## config.mk

```make
export PLATFORM = ihp-sg13g2
export DESIGN_NAME = pipeline_hazard_ctrl
export DESIGN_NICKNAME = d
export VERILOG_FILES = /design/src/rtl/pipeline_hazard_ctrl.sv
export SDC_FILE = /design/constraint.sdc
export NUM_CORES = 1
export LEC_CHECK = 0
export ABC_AREA = 1
export BUFFER_PORTS_ARGS = -buffer_cell sg13g2_buf_2
export CAP_MARGIN = 20
export CORE_AREA = 18 18 81 84
export DETAILED_ROUTE_END_ITERATION = 8
export DIE_AREA = 0 0 99 102
export PLACE_DENSITY = 0.65
export REMOVE_ABC_BUFFERS = 1
export SYNTH_ARGS = -nofsm -noshare
export SYNTH_HDL_FRONTEND = slang
export SYNTH_SLANG_ARGS = --single-unit
```

## constraint.sdc

```tcl
create_clock -name clk -period 2.4 [get_ports clk]
set_input_delay 0.24 -clock clk [delete_from_list [all_inputs] [get_ports clk]]
set_output_delay 0.24 -clock clk [all_outputs]
set_load 0.01 [all_outputs]
```

## src/rtl/pipeline_hazard_ctrl.sv

```systemverilog
// Central stall/flush scheduler for the 5-stage pipeline.
// Handshake note: the pipeline sees per-register Stall/Flush levels every
// cycle; a register advances when both are 0, holds on Stall, and loads a
// bubble on Flush. md_done and md_cancel are registered one-cycle pulses;
// every other output is combinational from state + inputs.
module pipeline_hazard_ctrl #(
  parameter int MUL_CYCLES = 2,
  parameter int DIV_CYCLES = 33,
  parameter int CNT_W      = 6
) (
  input  logic       clk,
  input  logic       rst,
  input  logic [4:0] id_rs,
  input  logic [4:0] id_rt,
  input  logic       id_use_rs,
  input  logic       id_use_rt,
  input  logic       exe_load,
  input  logic [4:0] exe_regdst,
  input  logic       exe_mul_start,
  input  logic       exe_div_start,
  input  logic       if_wait,
  input  logic       mem_wait,
  input  logic       exc_flush,
  output logic       PC_Stall,
  output logic       IF_ID_Stall,
  output logic       ID_EXE_Stall,
  output logic       EXE_MEM_Stall,
  output logic       MEM_WB_Stall,
  output logic       IF_ID_Flush,
  output logic       ID_EXE_Flush,
  output logic       EXE_MEM_Flush,
  output logic       MEM_WB_Flush,
  output logic       md_busy,
  output logic       md_done,
  output logic       md_cancel
);

  typedef enum logic {IDLE = 1'b0, BUSY = 1'b1} state_t;

  localparam logic [CNT_W-1:0] MUL_LD  = CNT_W'(MUL_CYCLES - 1);
  localparam logic [CNT_W-1:0] DIV_LD  = CNT_W'(DIV_CYCLES - 1);
  localparam logic [CNT_W-1:0] CNT_ONE = CNT_W'(1);

  state_t           r_state;
  logic [CNT_W-1:0] r_cnt;
  logic             r_flush_pend;
  logic             r_md_done;
  logic             r_md_cancel;

  state_t           w_state_nx;
  logic [CNT_W-1:0] w_cnt_nx;
  logic             w_pend_nx;
  logic             w_done_nx;
  logic             w_cancel_nx;
  logic             w_flush_eff;
  logic             w_load_use;
  logic             w_start;
  logic [CNT_W-1:0] w_issue;
  logic [4:0]       w_stall;   // {PC, IF_ID, ID_EXE, EXE_MEM, MEM_WB}
  logic [3:0]       w_flush;   // {IF_ID, ID_EXE, EXE_MEM, MEM_WB}
  logic             w_busy;

  assign w_flush_eff = (exc_flush | r_flush_pend) & ~mem_wait;
  assign w_start     = exe_mul_start | exe_div_start;
  assign w_issue     = exe_div_start ? DIV_LD : MUL_LD;
  assign w_load_use  = exe_load && (exe_regdst != 5'd0) &&
                       ((id_use_rs && (id_rs == exe_regdst)) ||
                        (id_use_rt && (id_rt == exe_regdst)));

  // State, counter and pulse registers
  always_ff @(posedge clk) begin
    if (rst) begin
      r_state      <= IDLE;
      r_cnt        <= '0;
      r_flush_pend <= 1'b0;
      r_md_done    <= 1'b0;
      r_md_cancel  <= 1'b0;
    end else begin
      r_state      <= w_state_nx;
      r_cnt        <= w_cnt_nx;
      r_flush_pend <= w_pend_nx;
      r_md_done    <= w_done_nx;
      r_md_cancel  <= w_cancel_nx;
    end
  end

  // Next-state and stall/flush decode, highest-priority event first
  always_comb begin
    w_state_nx  = r_state;
    w_cnt_nx    = r_cnt;
    w_pend_nx   = r_flush_pend;
    w_done_nx   = 1'b0;
    w_cancel_nx = 1'b0;
    w_stall     = 5'b00000;
    w_flush     = 4'b0000;
    w_busy      = (r_state == BUSY);

    if (w_flush_eff) begin
      // Exception wins: bubble everything, abort any MUL/DIV in flight
      w_flush     = 4'b1111;
      w_state_nx  = IDLE;
      w_cnt_nx    = '0;
      w_pend_nx   = 1'b0;
      w_cancel_nx = (r_state == BUSY);
      w_busy      = 1'b0;
    end else if (mem_wait) begin
      // Freeze the pipe; the MUL/DIV unit keeps counting but cannot finish
      w_stall = 5'b11111;
      if (exc_flush) w_pend_nx = 1'b1;
      if (r_cnt != '0) w_cnt_nx = r_cnt - CNT_ONE;
    end else begin
      // MUL/DIV sequencing runs regardless of front-end stalls
      if (r_state == BUSY) begin
        if (r_cnt <= CNT_ONE) begin
          w_state_nx = IDLE;
          w_cnt_nx   = '0;
          w_done_nx  = 1'b1;
        end else begin
          w_cnt_nx = r_cnt - CNT_ONE;
        end
      end else if (w_start && !if_wait) begin
        w_cnt_nx = w_issue;
        if (w_issue != '0) w_state_nx = BUSY;
        else               w_done_nx  = 1'b1;
      end

      if (if_wait) begin
        w_stall = 5'b11000;
        w_flush = 4'b0100;
      end else if ((r_state == BUSY) || w_start) begin
        // EXE occupied: hold front end, push bubbles into MEM
        w_stall = 5'b11100;
        w_flush = 4'b0010;
      end else if (w_load_use) begin
        w_stall = 5'b11000;
        w_flush = 4'b0100;
      end
    end
  end

  assign PC_Stall      = w_stall[4] & ~rst;
  assign IF_ID_Stall   = w_stall[3] & ~rst;
  assign ID_EXE_Stall  = w_stall[2] & ~rst;
  assign EXE_MEM_Stall = w_stall[1] & ~rst;
  assign MEM_WB_Stall  = w_stall[0] & ~rst;
  assign IF_ID_Flush   = w_flush[3] & ~rst;
  assign ID_EXE_Flush  = w_flush[2] & ~rst;
  assign EXE_MEM_Flush = w_flush[1] & ~rst;
  assign MEM_WB_Flush  = w_flush[0] & ~rst;
  assign md_busy       = w_busy & ~rst;
  assign md_done       = r_md_done;
  assign md_cancel     = r_md_cancel;

endmodule

```

==> impl_metrics.csv, run 1 <==
group,metric,value,unit
cts,numClockSinks,10,
final_layout,areaGrowthSynthToFinish,26.8,%
sta,max_clock_freq,817,MHz
final_layout,final_cell_area,1880,um^2
power,leakagePower,138,nW
sta,rsz0062_at_grt,"no",
synthesis,ys_types,23,
floorplan,die_area,10100,um^2
grt,grtUsageTotal,4.35,%
cts,postCtsSetupRepairBufs,0,
place,port-buffer-count,36,
sta,slew_violations,0,
sta,finalSetupViolCount,0,
detailed_routing,vias_per_cell,4.85,
critical_path,arrival,0.98,ns
critical_path,crit_path_start_kind,"register",
place,dp_slack,1.18,ns
critical_path,cpMostUsedCell,"nand2_1",
place,dpl_cell_area,1850,um^2
power,total_power,0.000459,W
cts,cts_tree,"done",
detailed_routing,wl,3.12,mm
floorplan,core_area,4010,um^2
grt,grt_max_degree,9,
synthesis,ys_top_cells_by_area,"dfrbpq_1 (33%), nand2_1 (13%), xor2_1 (8.8%)",
place,dp_hpwl,2.79,mm
grt,overflow,0,
cts,clock_latency,0.16,ns
floorplan,tap_cells,0,
final_layout,final_util,46.9,%
synthesis,syn_inst,124,
critical_path,cp.required,2.16,ns
synthesis,synth-seq-cells,10,
cts,post_cts_resize_count,0,
sta,max_slew_margin,92.3,%
detailed_routing,drc,0,
synthesis,netlist_area,1480,um^2
hold_path,hold_path.class,"in2reg",
critical_path,crit_buf_inv,1,
cts,cts_hold_buf,0,
floorplan,num_rows,17,
grt,grt_pass1_vias,874,
power,power.density,244,nW/um^2
detailed_routing,firstDrtPassIters,4,
final_layout,final_nets,196,
floorplan,io_pins,37,
critical_path,crit_fanout,4,
detailed_routing,drt.antenna.violating_nets,0,
critical_path,critPathTopFamily,"simple AND/OR/NAND/NOR gates",
floorplan,fp.dieW,99,um
critical_path,cpPeakStageDelay,0.22,ns
sta,finalSetupTns,0,ns
floorplan,start_util,37.0,%
synthesis,avgSynthCellArea,12.0,um^2
grt,antenna_found_initial,0,
cts,cts_root_buffer,"buf_2",
synthesis,yosysSeqAreaShare,33.0,%
cts,cts_made_buffers,3,
floorplan,die_h,102,um
synthesis,yosysTopAreaCellShare,33.0,%
cts,path_clk_slew,0.05,ns
sta,period_share,51.0,%
critical_path,critPathSlowestCell,"dfrbpq_1",
synthesis,synthTopCellsByCount,"nand2_1 (26), nor2_1 (16), inv_1 (12)",
sta,setup_ws,1.18,ns
job,cap_violations,0,
power,max-vdd-ir-drop,1960,uV
cts,clock_path_buffers,2,
sta,hold_viol_final,0,
synthesis,ys.flop_type,"dfrbpq_1",
final_layout,insertedDiodeCount,0,
cts,ctsHtreeMaxLevel,1,
grt,grt_first_pass_wirelength,4.87,mm
critical_path,crit_chain,"nor3_1, nand2_1, a21oi_1, nand2_1, nand2_1, nand2_1, nand2_1, buf_2",
sta,tightest_slew,0.192,ns
detailed_routing,num_vias,819,
detailed_routing,wl_per_cell,18.4,um
sta,drv_fanout,0,
detailed_routing,dr.first_iter.drc_count,19,
status,status,"finished, final reports clean",
synthesis,yosys.area.top_type,"dfrbpq_1",
place,routabilityCongestion,0.451,
critical_path,path_class,"reg2out",
sta,period_minus_slack,1.22,ns
sta,fin_skew,0.000924,ns
final_layout,drive_above_1_share,32.5,%
synthesis,ys_warn_count,1,
critical_path,end_kind,"output port",
synthesis,synth_most_common_cell,"nand2_1",
## per-stage QoR
stage / instances / hold WS [ns]
3_3_place_gp: 166 / 0.303
5_1_grt: 169 / 0.230
6_report: 169 / 0.237
3_5_place_dp: 166 / 0.304
4_1_cts: 169 / 0.231
2_1_floorplan: 130 / 0.277
## worst reg2reg max path, stage by stage (launching register included)
cell and delay [ns]:
dfrbpq_1 0.22, nor2_2 0.11, nand3_1 0.10, nor3_2 0.09
nor2_2 0.10, inv_2 0.05, nand2_1 0.05, a21oi_1 0.09
## placed cells by master, fill, tap and decap left out, drive strengths merged
cell type	n
o21ai	6
a21o	1
buf	39
a21oi	7
inv	18
tiehi	10
nand3	5
nand4	1
dfrbpq	10
xor2	9
nand3b	1
nor2	22
nor3	6
a22oi	1
nand2b	3
nand2	29
nor2b	1
## metal layers
metal | track usage [%] | part of all wire, % | vias up | wire length [um]
Metal2 | 11.1 | 58 | 334 | 1820
Metal4 | 0 | 1.2 | 0 | 37
Metal5 | 0 | 0 | - | 0
Metal3 | 6.69 | 40 | 10 | 1260
Metal1 | - | - | 475 | -
## cell type report
cell class | instances | area (um^2)
Clock buffer | 3 | 27.2
Fill cell | 269 | 2130
Inverter | 18 | 123
Multi-Input combinational cell | 92 | 842
Sequential cell | 10 | 490
Tie cell | 10 | 72.6
Timing Repair Buffer | 36 | 327
## worst paths after layout
path	cells after the start	slack [ns]	end	from
setup / recovery	8	1.18	PC_Stall	r_state
hold / removal	2	0.24	r_flush_pend	rst
setup reg to reg	7	1.46	r_cnt[1]	r_cnt[1]
hold reg to reg	2	0.32	r_cnt[5]	r_cnt[5]
## logic make-up (layout without fill, tap and decap cells)
kind of cell    Yosys count  in the layout  share of synthesized area (%)
simple gates             68             68                           38.4
xor+xnor                  9              9                           8.80
compound gates           15             15                           9.53
buf+inv                  21             57                           9.78
other cells               1             10                          0.489
flops                    10             10                           33.0
## sequential cells by signal, summed over array words and instances (netlist names)
name,cells
md_cancel,1
md_done,1
r_cnt,6
r_flush_pend,1
r_state,1
## power breakdown
group	internal (W)	total, W	switching [W]
Sequential	0.000247	0.000259	0.0000117
Combinational	0.0000617	0.000142	0.0000807
Clock	0.0000248	0.0000572	0.0000323
Total	0.000334	0.000459	0.000125
(Power assumes the default switching activity.)
==> run 2: changes to the inputs <==
- PLACE_DENSITY: 0.65 -> 0.67
- clock period: 2.4 -> 1 ns (I/O delays scaled with it)
==> run 2 against run 1 <==
Net effect: critical path depth unchanged; power increased by 150%; register-to-register slack got worse by 1.4 ns; combinational power grew to 2.6 times the previous value; count of clock-buffer cells in the layout stayed put; die area unchanged; via count grew 8.5%; first-iteration DRC count rose by 140%; critical path type unchanged; largest power group unchanged; highest routed layer unchanged.
==> impl_metrics.csv, run 2 (synthesis gave the netlist of run 1 again) <==
group,metric,value,unit
sta,max_clock_freq,1030,MHz
hold_path,holdCritStartpoint,"rst",
grt,overflow,0,
final_layout,insertedDiodeCount,0,
hold_path,hold_end,"r_flush_pend",
critical_path,arrival,0.87,ns
critical_path,crit_fanout,2,
final_layout,multi_input_area,900,um^2
sta,slew_violations,0,
sta,finalSetupTns,0,ns
grt,grt_first_pass_wirelength,5.19,mm
critical_path,cp.required,0.90,ns
cts,cts_tree,"done",
detailed_routing,num_vias,889,
grt,grt_max_degree,9,
floorplan,num_rows,17,
detailed_routing,drt.antenna.violating_nets,0,
sta,drv_fanout,0,
sta,period_share,97.2,%
sta,max_slew_margin,93.0,%
final_layout,drive_above_1_share,40.7,%
critical_path,cpPeakStageDelay,0.20,ns
final_layout,final_cells,177,
floorplan,start_util,37.0,%
sta,tightest_slew,0.175,ns
critical_path,timing.reg2reg.setup_slack,0.03,ns
sta,rsz0062_at_grt,"yes",
detailed_routing,vias_per_cell,5.02,
critical_path,end_kind,"output port",
grt,grt_pass1_vias,886,
sta,hold_viol_final,0,
final_layout,largest_reg_flops,6,
floorplan,fp.dieW,99,um
cts,cts_root_buffer,"buf_2",
critical_path,timing.rr.start,"r_state",
critical_path,critPathTopFamily,"simple AND/OR/NAND/NOR gates",
power,p_seq_share,55.0,%
critical_path,crit_buf_inv,1,
grt,grt_use_metal3,6.17,%
sta,fin_skew,0.00428,ns
power,p_comb_share,32.9,%
power,p_sw,0.000312,W
detailed_routing,wl_per_cell,19.1,um
final_layout,top_register,"r_cnt",
status,status,"finished, final reports clean",
cts,cts_hold_buf,0,
detailed_routing,firstDrtPassIters,4,
critical_path,r2r-end,"r_cnt[0]",
critical_path,cpMostUsedCell,"nand2_2",
final_layout,fillerInstances,257,
critical_path,crit_chain,"nor3_2, nand2_1, a21oi_2, nand2_2, nand2_2, nand2_2, nand2_2, buf_2",
sta,period_minus_slack,0.972,ns
cts,numClockSinks,10,
final_layout,final_cell_area,2020,um^2
final_layout,final_nets,204,
power,p_int,0.000823,W
critical_path,path_class,"reg2out",
grt,antenna_found_initial,0,
job,cap_violations,0,
sta,holdWs,0.101,ns
power,power.density,561,nW/um^2
final_layout,areaGrowthSynthToFinish,36.4,%
power,p_clk_share,12.2,%
sta,finalSetupViolCount,0,
floorplan,core_area,4010,um^2
grt,grt_busiest_layer,"Metal2",
floorplan,tap_cells,0,
place,dp_hpwl,2.84,mm
power,total_power,0.00114,W
critical_path,reg2reg_depth,7,
critical_path,critPathSlowestCell,"dfrbpq_2",
floorplan,die_area,10100,um^2
place,port-buffer-count,36,
grt,metal4_usage,0,%
final_layout,regArea,494,um^2
cts,cts_made_buffers,3,
detailed_routing,drc,0,
power,switching_share,27.4,%
critical_path,crit_path_start_kind,"register",
detailed_routing,wl,3.38,mm
cts,ctsHtreeMaxLevel,1,
detailed_routing,dr.first_iter.drc_count,45,
hold_path,hold_depth,2,
floorplan,die_h,102,um
place,routabilityCongestion,0.451,
place,dpl_cell_area,1880,um^2
cts,path_clk_slew,0.06,ns
grt,grtUsageTotal,4.63,%
final_layout,layout_common_cells,"buf_2 (38), nand2_1 (20), nor2_1 (13), inv_1 (11), tiehi (10)",
place,dp.cells,169,
floorplan,io_pins,37,
final_layout,final_common_cell,"buf_2",
cts,clock_latency,0.16,ns
grt,grt_use_metal2,13.1,%
power,leakagePower,133,nW
power,max-vdd-ir-drop,16600,uV
hold_path,hold_path.class,"in2reg",
cts,clock_path_buffers,2,
==> run 2: changes by cell type in the layout (fill, tap and decap cells not counted), sizes merged <==
cell,change
buf,+8
==> run 2: routing by layer <==
| metal | up-vias | routed length [um] |
|---|---|---|
| Metal5 | - | 0 |
| Metal4 | 0 | 69 |
| Metal3 | 21 | 1270 |
| Metal2 | 377 | 2040 |
| Metal1 | 491 | - |
==> run 2: worst max path at each step <==
stage                            start           to  depth (start not counted)
after floorplan               r_cnt[1]     r_cnt[3]                          7
after global placement         r_state  IF_ID_Stall                          8
after detailed placement      r_cnt[1]     r_cnt[1]                          7
after CTS                 r_flush_pend  IF_ID_Stall                          8
after global routing           r_state  IF_ID_Stall                          6
final                          r_state     PC_Stall                          8
==> run 2: area by class of cell <==
cell class	count	share of cell area, %
clock buffer	3	1.34
inverter	18	6.18
multi-input combinational	92	44.4
sequential	10	24.4
tie	10	3.58
timing repair buffer	44	20.1
==> run 2: metrics by stage <==
step | setup WS, ns | utilization [%]
final | 0.0282 | 50.5
after CTS | 0.0167 | 48.2
after global placement | 0.0991 | 46.8
after global routing | -0.0440 | 50.5
after detailed placement | 0.0838 | 46.8
after floorplan | 0.188 | -
==> run 2: timing repair <==
action,CTS,global route
setup buffers,1,4
gates cloned,0,0
gates resized for setup,6,13
setup endpoints to repair,4,11
pin swaps,1,6
==> run 2: power by group through the flow <==
| stage | combinational (W) | sequential, W | clock, W |
|---|---|---|---|
| 3_5_place_dp | 0.000343 | 0.000631 | 0 |
| 4_1_cts | 0.000353 | 0.000621 | 0.000144 |
| 5_1_grt | 0.000416 | 0.000626 | 0.000160 |
| 6_report | 0.000373 | 0.000624 | 0.000138 |
| 3_3_place_gp | 0.000335 | 0.000628 | 0 |
| 2_1_floorplan | 0.000238 | 0.000624 | 0 |
==> run 2: worst reg2reg max path, delay by kind of cell (launching register included) <==
kind | cells | stage delay [ns]
simple gates | 3 | 0.32
compound gates | 2 | 0.13
buf+inv | 2 | 0.20
flops | 1 | 0.20
==> run 3: changes to the inputs <==
- PLACE_DENSITY: 0.67 -> 0.65
- clock period: 1 -> 0.95 ns (I/O delays scaled with it)
==> run 3 against run 2 <==
Net effect: the flow now finishes with violations (setup timing); power is 7.6% higher; setup slack got worse by 0.087 ns; clock skew down 0.0029 ns; die area did not move; critical path depth unchanged; via count down 0.22%; register-to-register slack worse by 0.09 ns; first-iteration DRC count down 6.7%; sequential share of layout area down 1.1 points; worst hold slack got worse by 0.0019 ns; sequential cell count is the same.
==> impl_metrics.csv, run 3 (synthesis gave the netlist of run 1 again) <==
group,metric,value,unit
status,status,"finished, violations left",
status,violations,"setup timing",
final_layout,layout_common_cells,"buf_2 (39), nand2_1 (17), nor2_1 (13), nand2_2 (12)",
floorplan,core_area,4010,um^2
final_layout,insertedDiodeCount,0,
power,p_int,0.000886,W
grt,grtUsageTotal,4.45,%
cts,path_clk_slew,0.05,ns
sta,setup_ws,-0.0588,ns
final_layout,areaGrowthSynthToFinish,42.3,%
grt,grt_pass1_vias,885,
sta,tightest_slew,0.180,ns
cts,cts_root_buffer,"buf_2",
grt,grt_first_pass_wirelength,5.03,mm
final_layout,top_register,"r_cnt",
grt,antenna_found_initial,0,
power,power.density,578,nW/um^2
critical_path,crit_path_start_kind,"register",
power,p_clk_share,11.3,%
sta,period_share,106,%
critical_path,arrival,1.04,ns
cts,cts_hold_buf,0,
power,leakagePower,128,nW
floorplan,io_pins,37,
critical_path,crit_chain,"buf_2, buf_8, nor2_2, buf_2, nand2b_1, o21ai_1, nand2_1, a21oi_2",
detailed_routing,drt.antenna.violating_nets,0,
cts,cts_made_buffers,3,
sta,rsz0062_at_grt,"yes",
detailed_routing,firstDrtPassIters,4,
floorplan,start_util,37.0,%
grt,grt_max_degree,9,
final_layout,drive_above_1_share,43.6,%
sta,max_slew_margin,92.8,%
place,dp.cells,170,
detailed_routing,wl,3.32,mm
sta,slew_violations,0,
final_layout,largest_reg_flops,6,
sta,fin_skew,0.00140,ns
floorplan,die_area,10100,um^2
floorplan,num_rows,17,
critical_path,critPathTopFamily,"simple AND/OR/NAND/NOR gates",
cts,ctsHtreeMaxLevel,1,
detailed_routing,vias_per_cell,4.90,
critical_path,end_kind,"register",
final_layout,final_cells,181,
critical_path,cpMostUsedCell,"buf_2",
grt,overflow,0,
sta,max_clock_freq,991,MHz
floorplan,tap_cells,0,
sta,finalSetupViolCount,8,
detailed_routing,dr.first_iter.drc_count,42,
final_layout,fillerInstances,253,
critical_path,crit_fanout,3,
cts,clock_path_buffers,2,
final_layout,final_common_cell,"buf_2",
cts,clock_latency,0.15,ns
power,switching_share,27.4,%
power,total_power,0.00122,W
final_layout,final_nets,208,
cts,numClockSinks,10,
critical_path,cp.required,0.98,ns
place,routabilityCongestion,0.451,
floorplan,fp.dieW,99,um
place,dp_hpwl,2.82,mm
place,dp_slack,0.0199,ns
final_layout,final_cell_area,2110,um^2
power,p_comb_share,35.1,%
power,p_seq_share,53.6,%
critical_path,cpPeakStageDelay,0.20,ns
place,port-buffer-count,36,
critical_path,crit_buf_inv,3,
critical_path,critPathSlowestCell,"dfrbpq_2",
floorplan,die_h,102,um
power,max-vdd-ir-drop,3850,uV
detailed_routing,wl_per_cell,18.3,um
place,dpl_cell_area,1890,um^2
sta,hold_viol_final,0,
sta,drv_fanout,0,
job,cap_violations,0,
critical_path,path_class,"reg2reg",
cts,cts_tree,"done",
detailed_routing,drc,0,
hold_path,hold_path.class,"in2reg",
detailed_routing,num_vias,887,
power,p_sw,0.000335,W
sta,period_minus_slack,1.01,ns
-- run 3: worst reg2reg max path, stage by stage, from the launching register on --
cell and delay, ns:
dfrbpq_2 0.20, buf_2 0.08, buf_8 0.07, nor2_2 0.13, buf_2 0.12, nand2b_1 0.08, o21ai_1 0.05, nand2_1 0.08
a21oi_2 0.08
-- run 3: power by group through the flow --
stage	registers, W	logic, W	clock network [W]
floorplan	0.000657	0.000250	0
global placement	0.000660	0.000361	0
detailed placement	0.000662	0.000366	0
CTS	0.000654	0.000388	0.000144
global route	0.000657	0.000473	0.000162
finish	0.000654	0.000428	0.000138
-- run 3: path summary, 6_finish.rpt --
kind | startpoint | to | slack [ns] | cells past startpoint
worst max-delay path | r_state | r_cnt[0] | -0.06 | 8
worst min-delay path | rst | r_flush_pend | 0.1 | 2
worst max register to register | r_state | r_cnt[0] | -0.06 | 8
worst min register to register | r_cnt[5] | r_cnt[5] | 0.31 | 2
-- run 3: layout make-up --
cell class | count | area (um^2) | share of cell area (%)
multi-input cells | 92 | 914 | 43.3
flip-flops and latches | 10 | 492 | 23.3
repair buffers | 48 | 479 | 22.7
inverters | 18 | 127 | 6.01
tie cells | 10 | 72.6 | 3.44
clock buffers | 3 | 27.2 | 1.29
-- run 3: layer usage --
metal / wire [um] / GRT usage [%] / vias up / part of all wire, %
Metal5: 0 / 0 / - / 0
Metal4: 41 / 0 / 0 / 1.2
Metal3: 1290 / 6.58 / 10 / 39
Metal2: 1990 / 11.8 / 380 / 60
Metal1: - / - / 497 / -
-- run 3: timing repair --
item,in CTS,in global routing
pin swaps,5,15
setup buffers,1,7
resized for setup,10,16
cloned,0,0
hold endpoints to repair,0,0
setup endpoints to repair,6,12
-- run 3: metrics by stage --
step	util [%]	setup TNS [ns]	hold WS [ns]
6_report	52.7	-0.258	0.0987
5_1_grt	52.7	-1.20	0.106
4_1_cts	49.3	-0.107	0.0980
3_5_place_dp	47.0	0	0.260
3_3_place_gp	47.0	0	0.253
2_1_floorplan	-	0	0.153
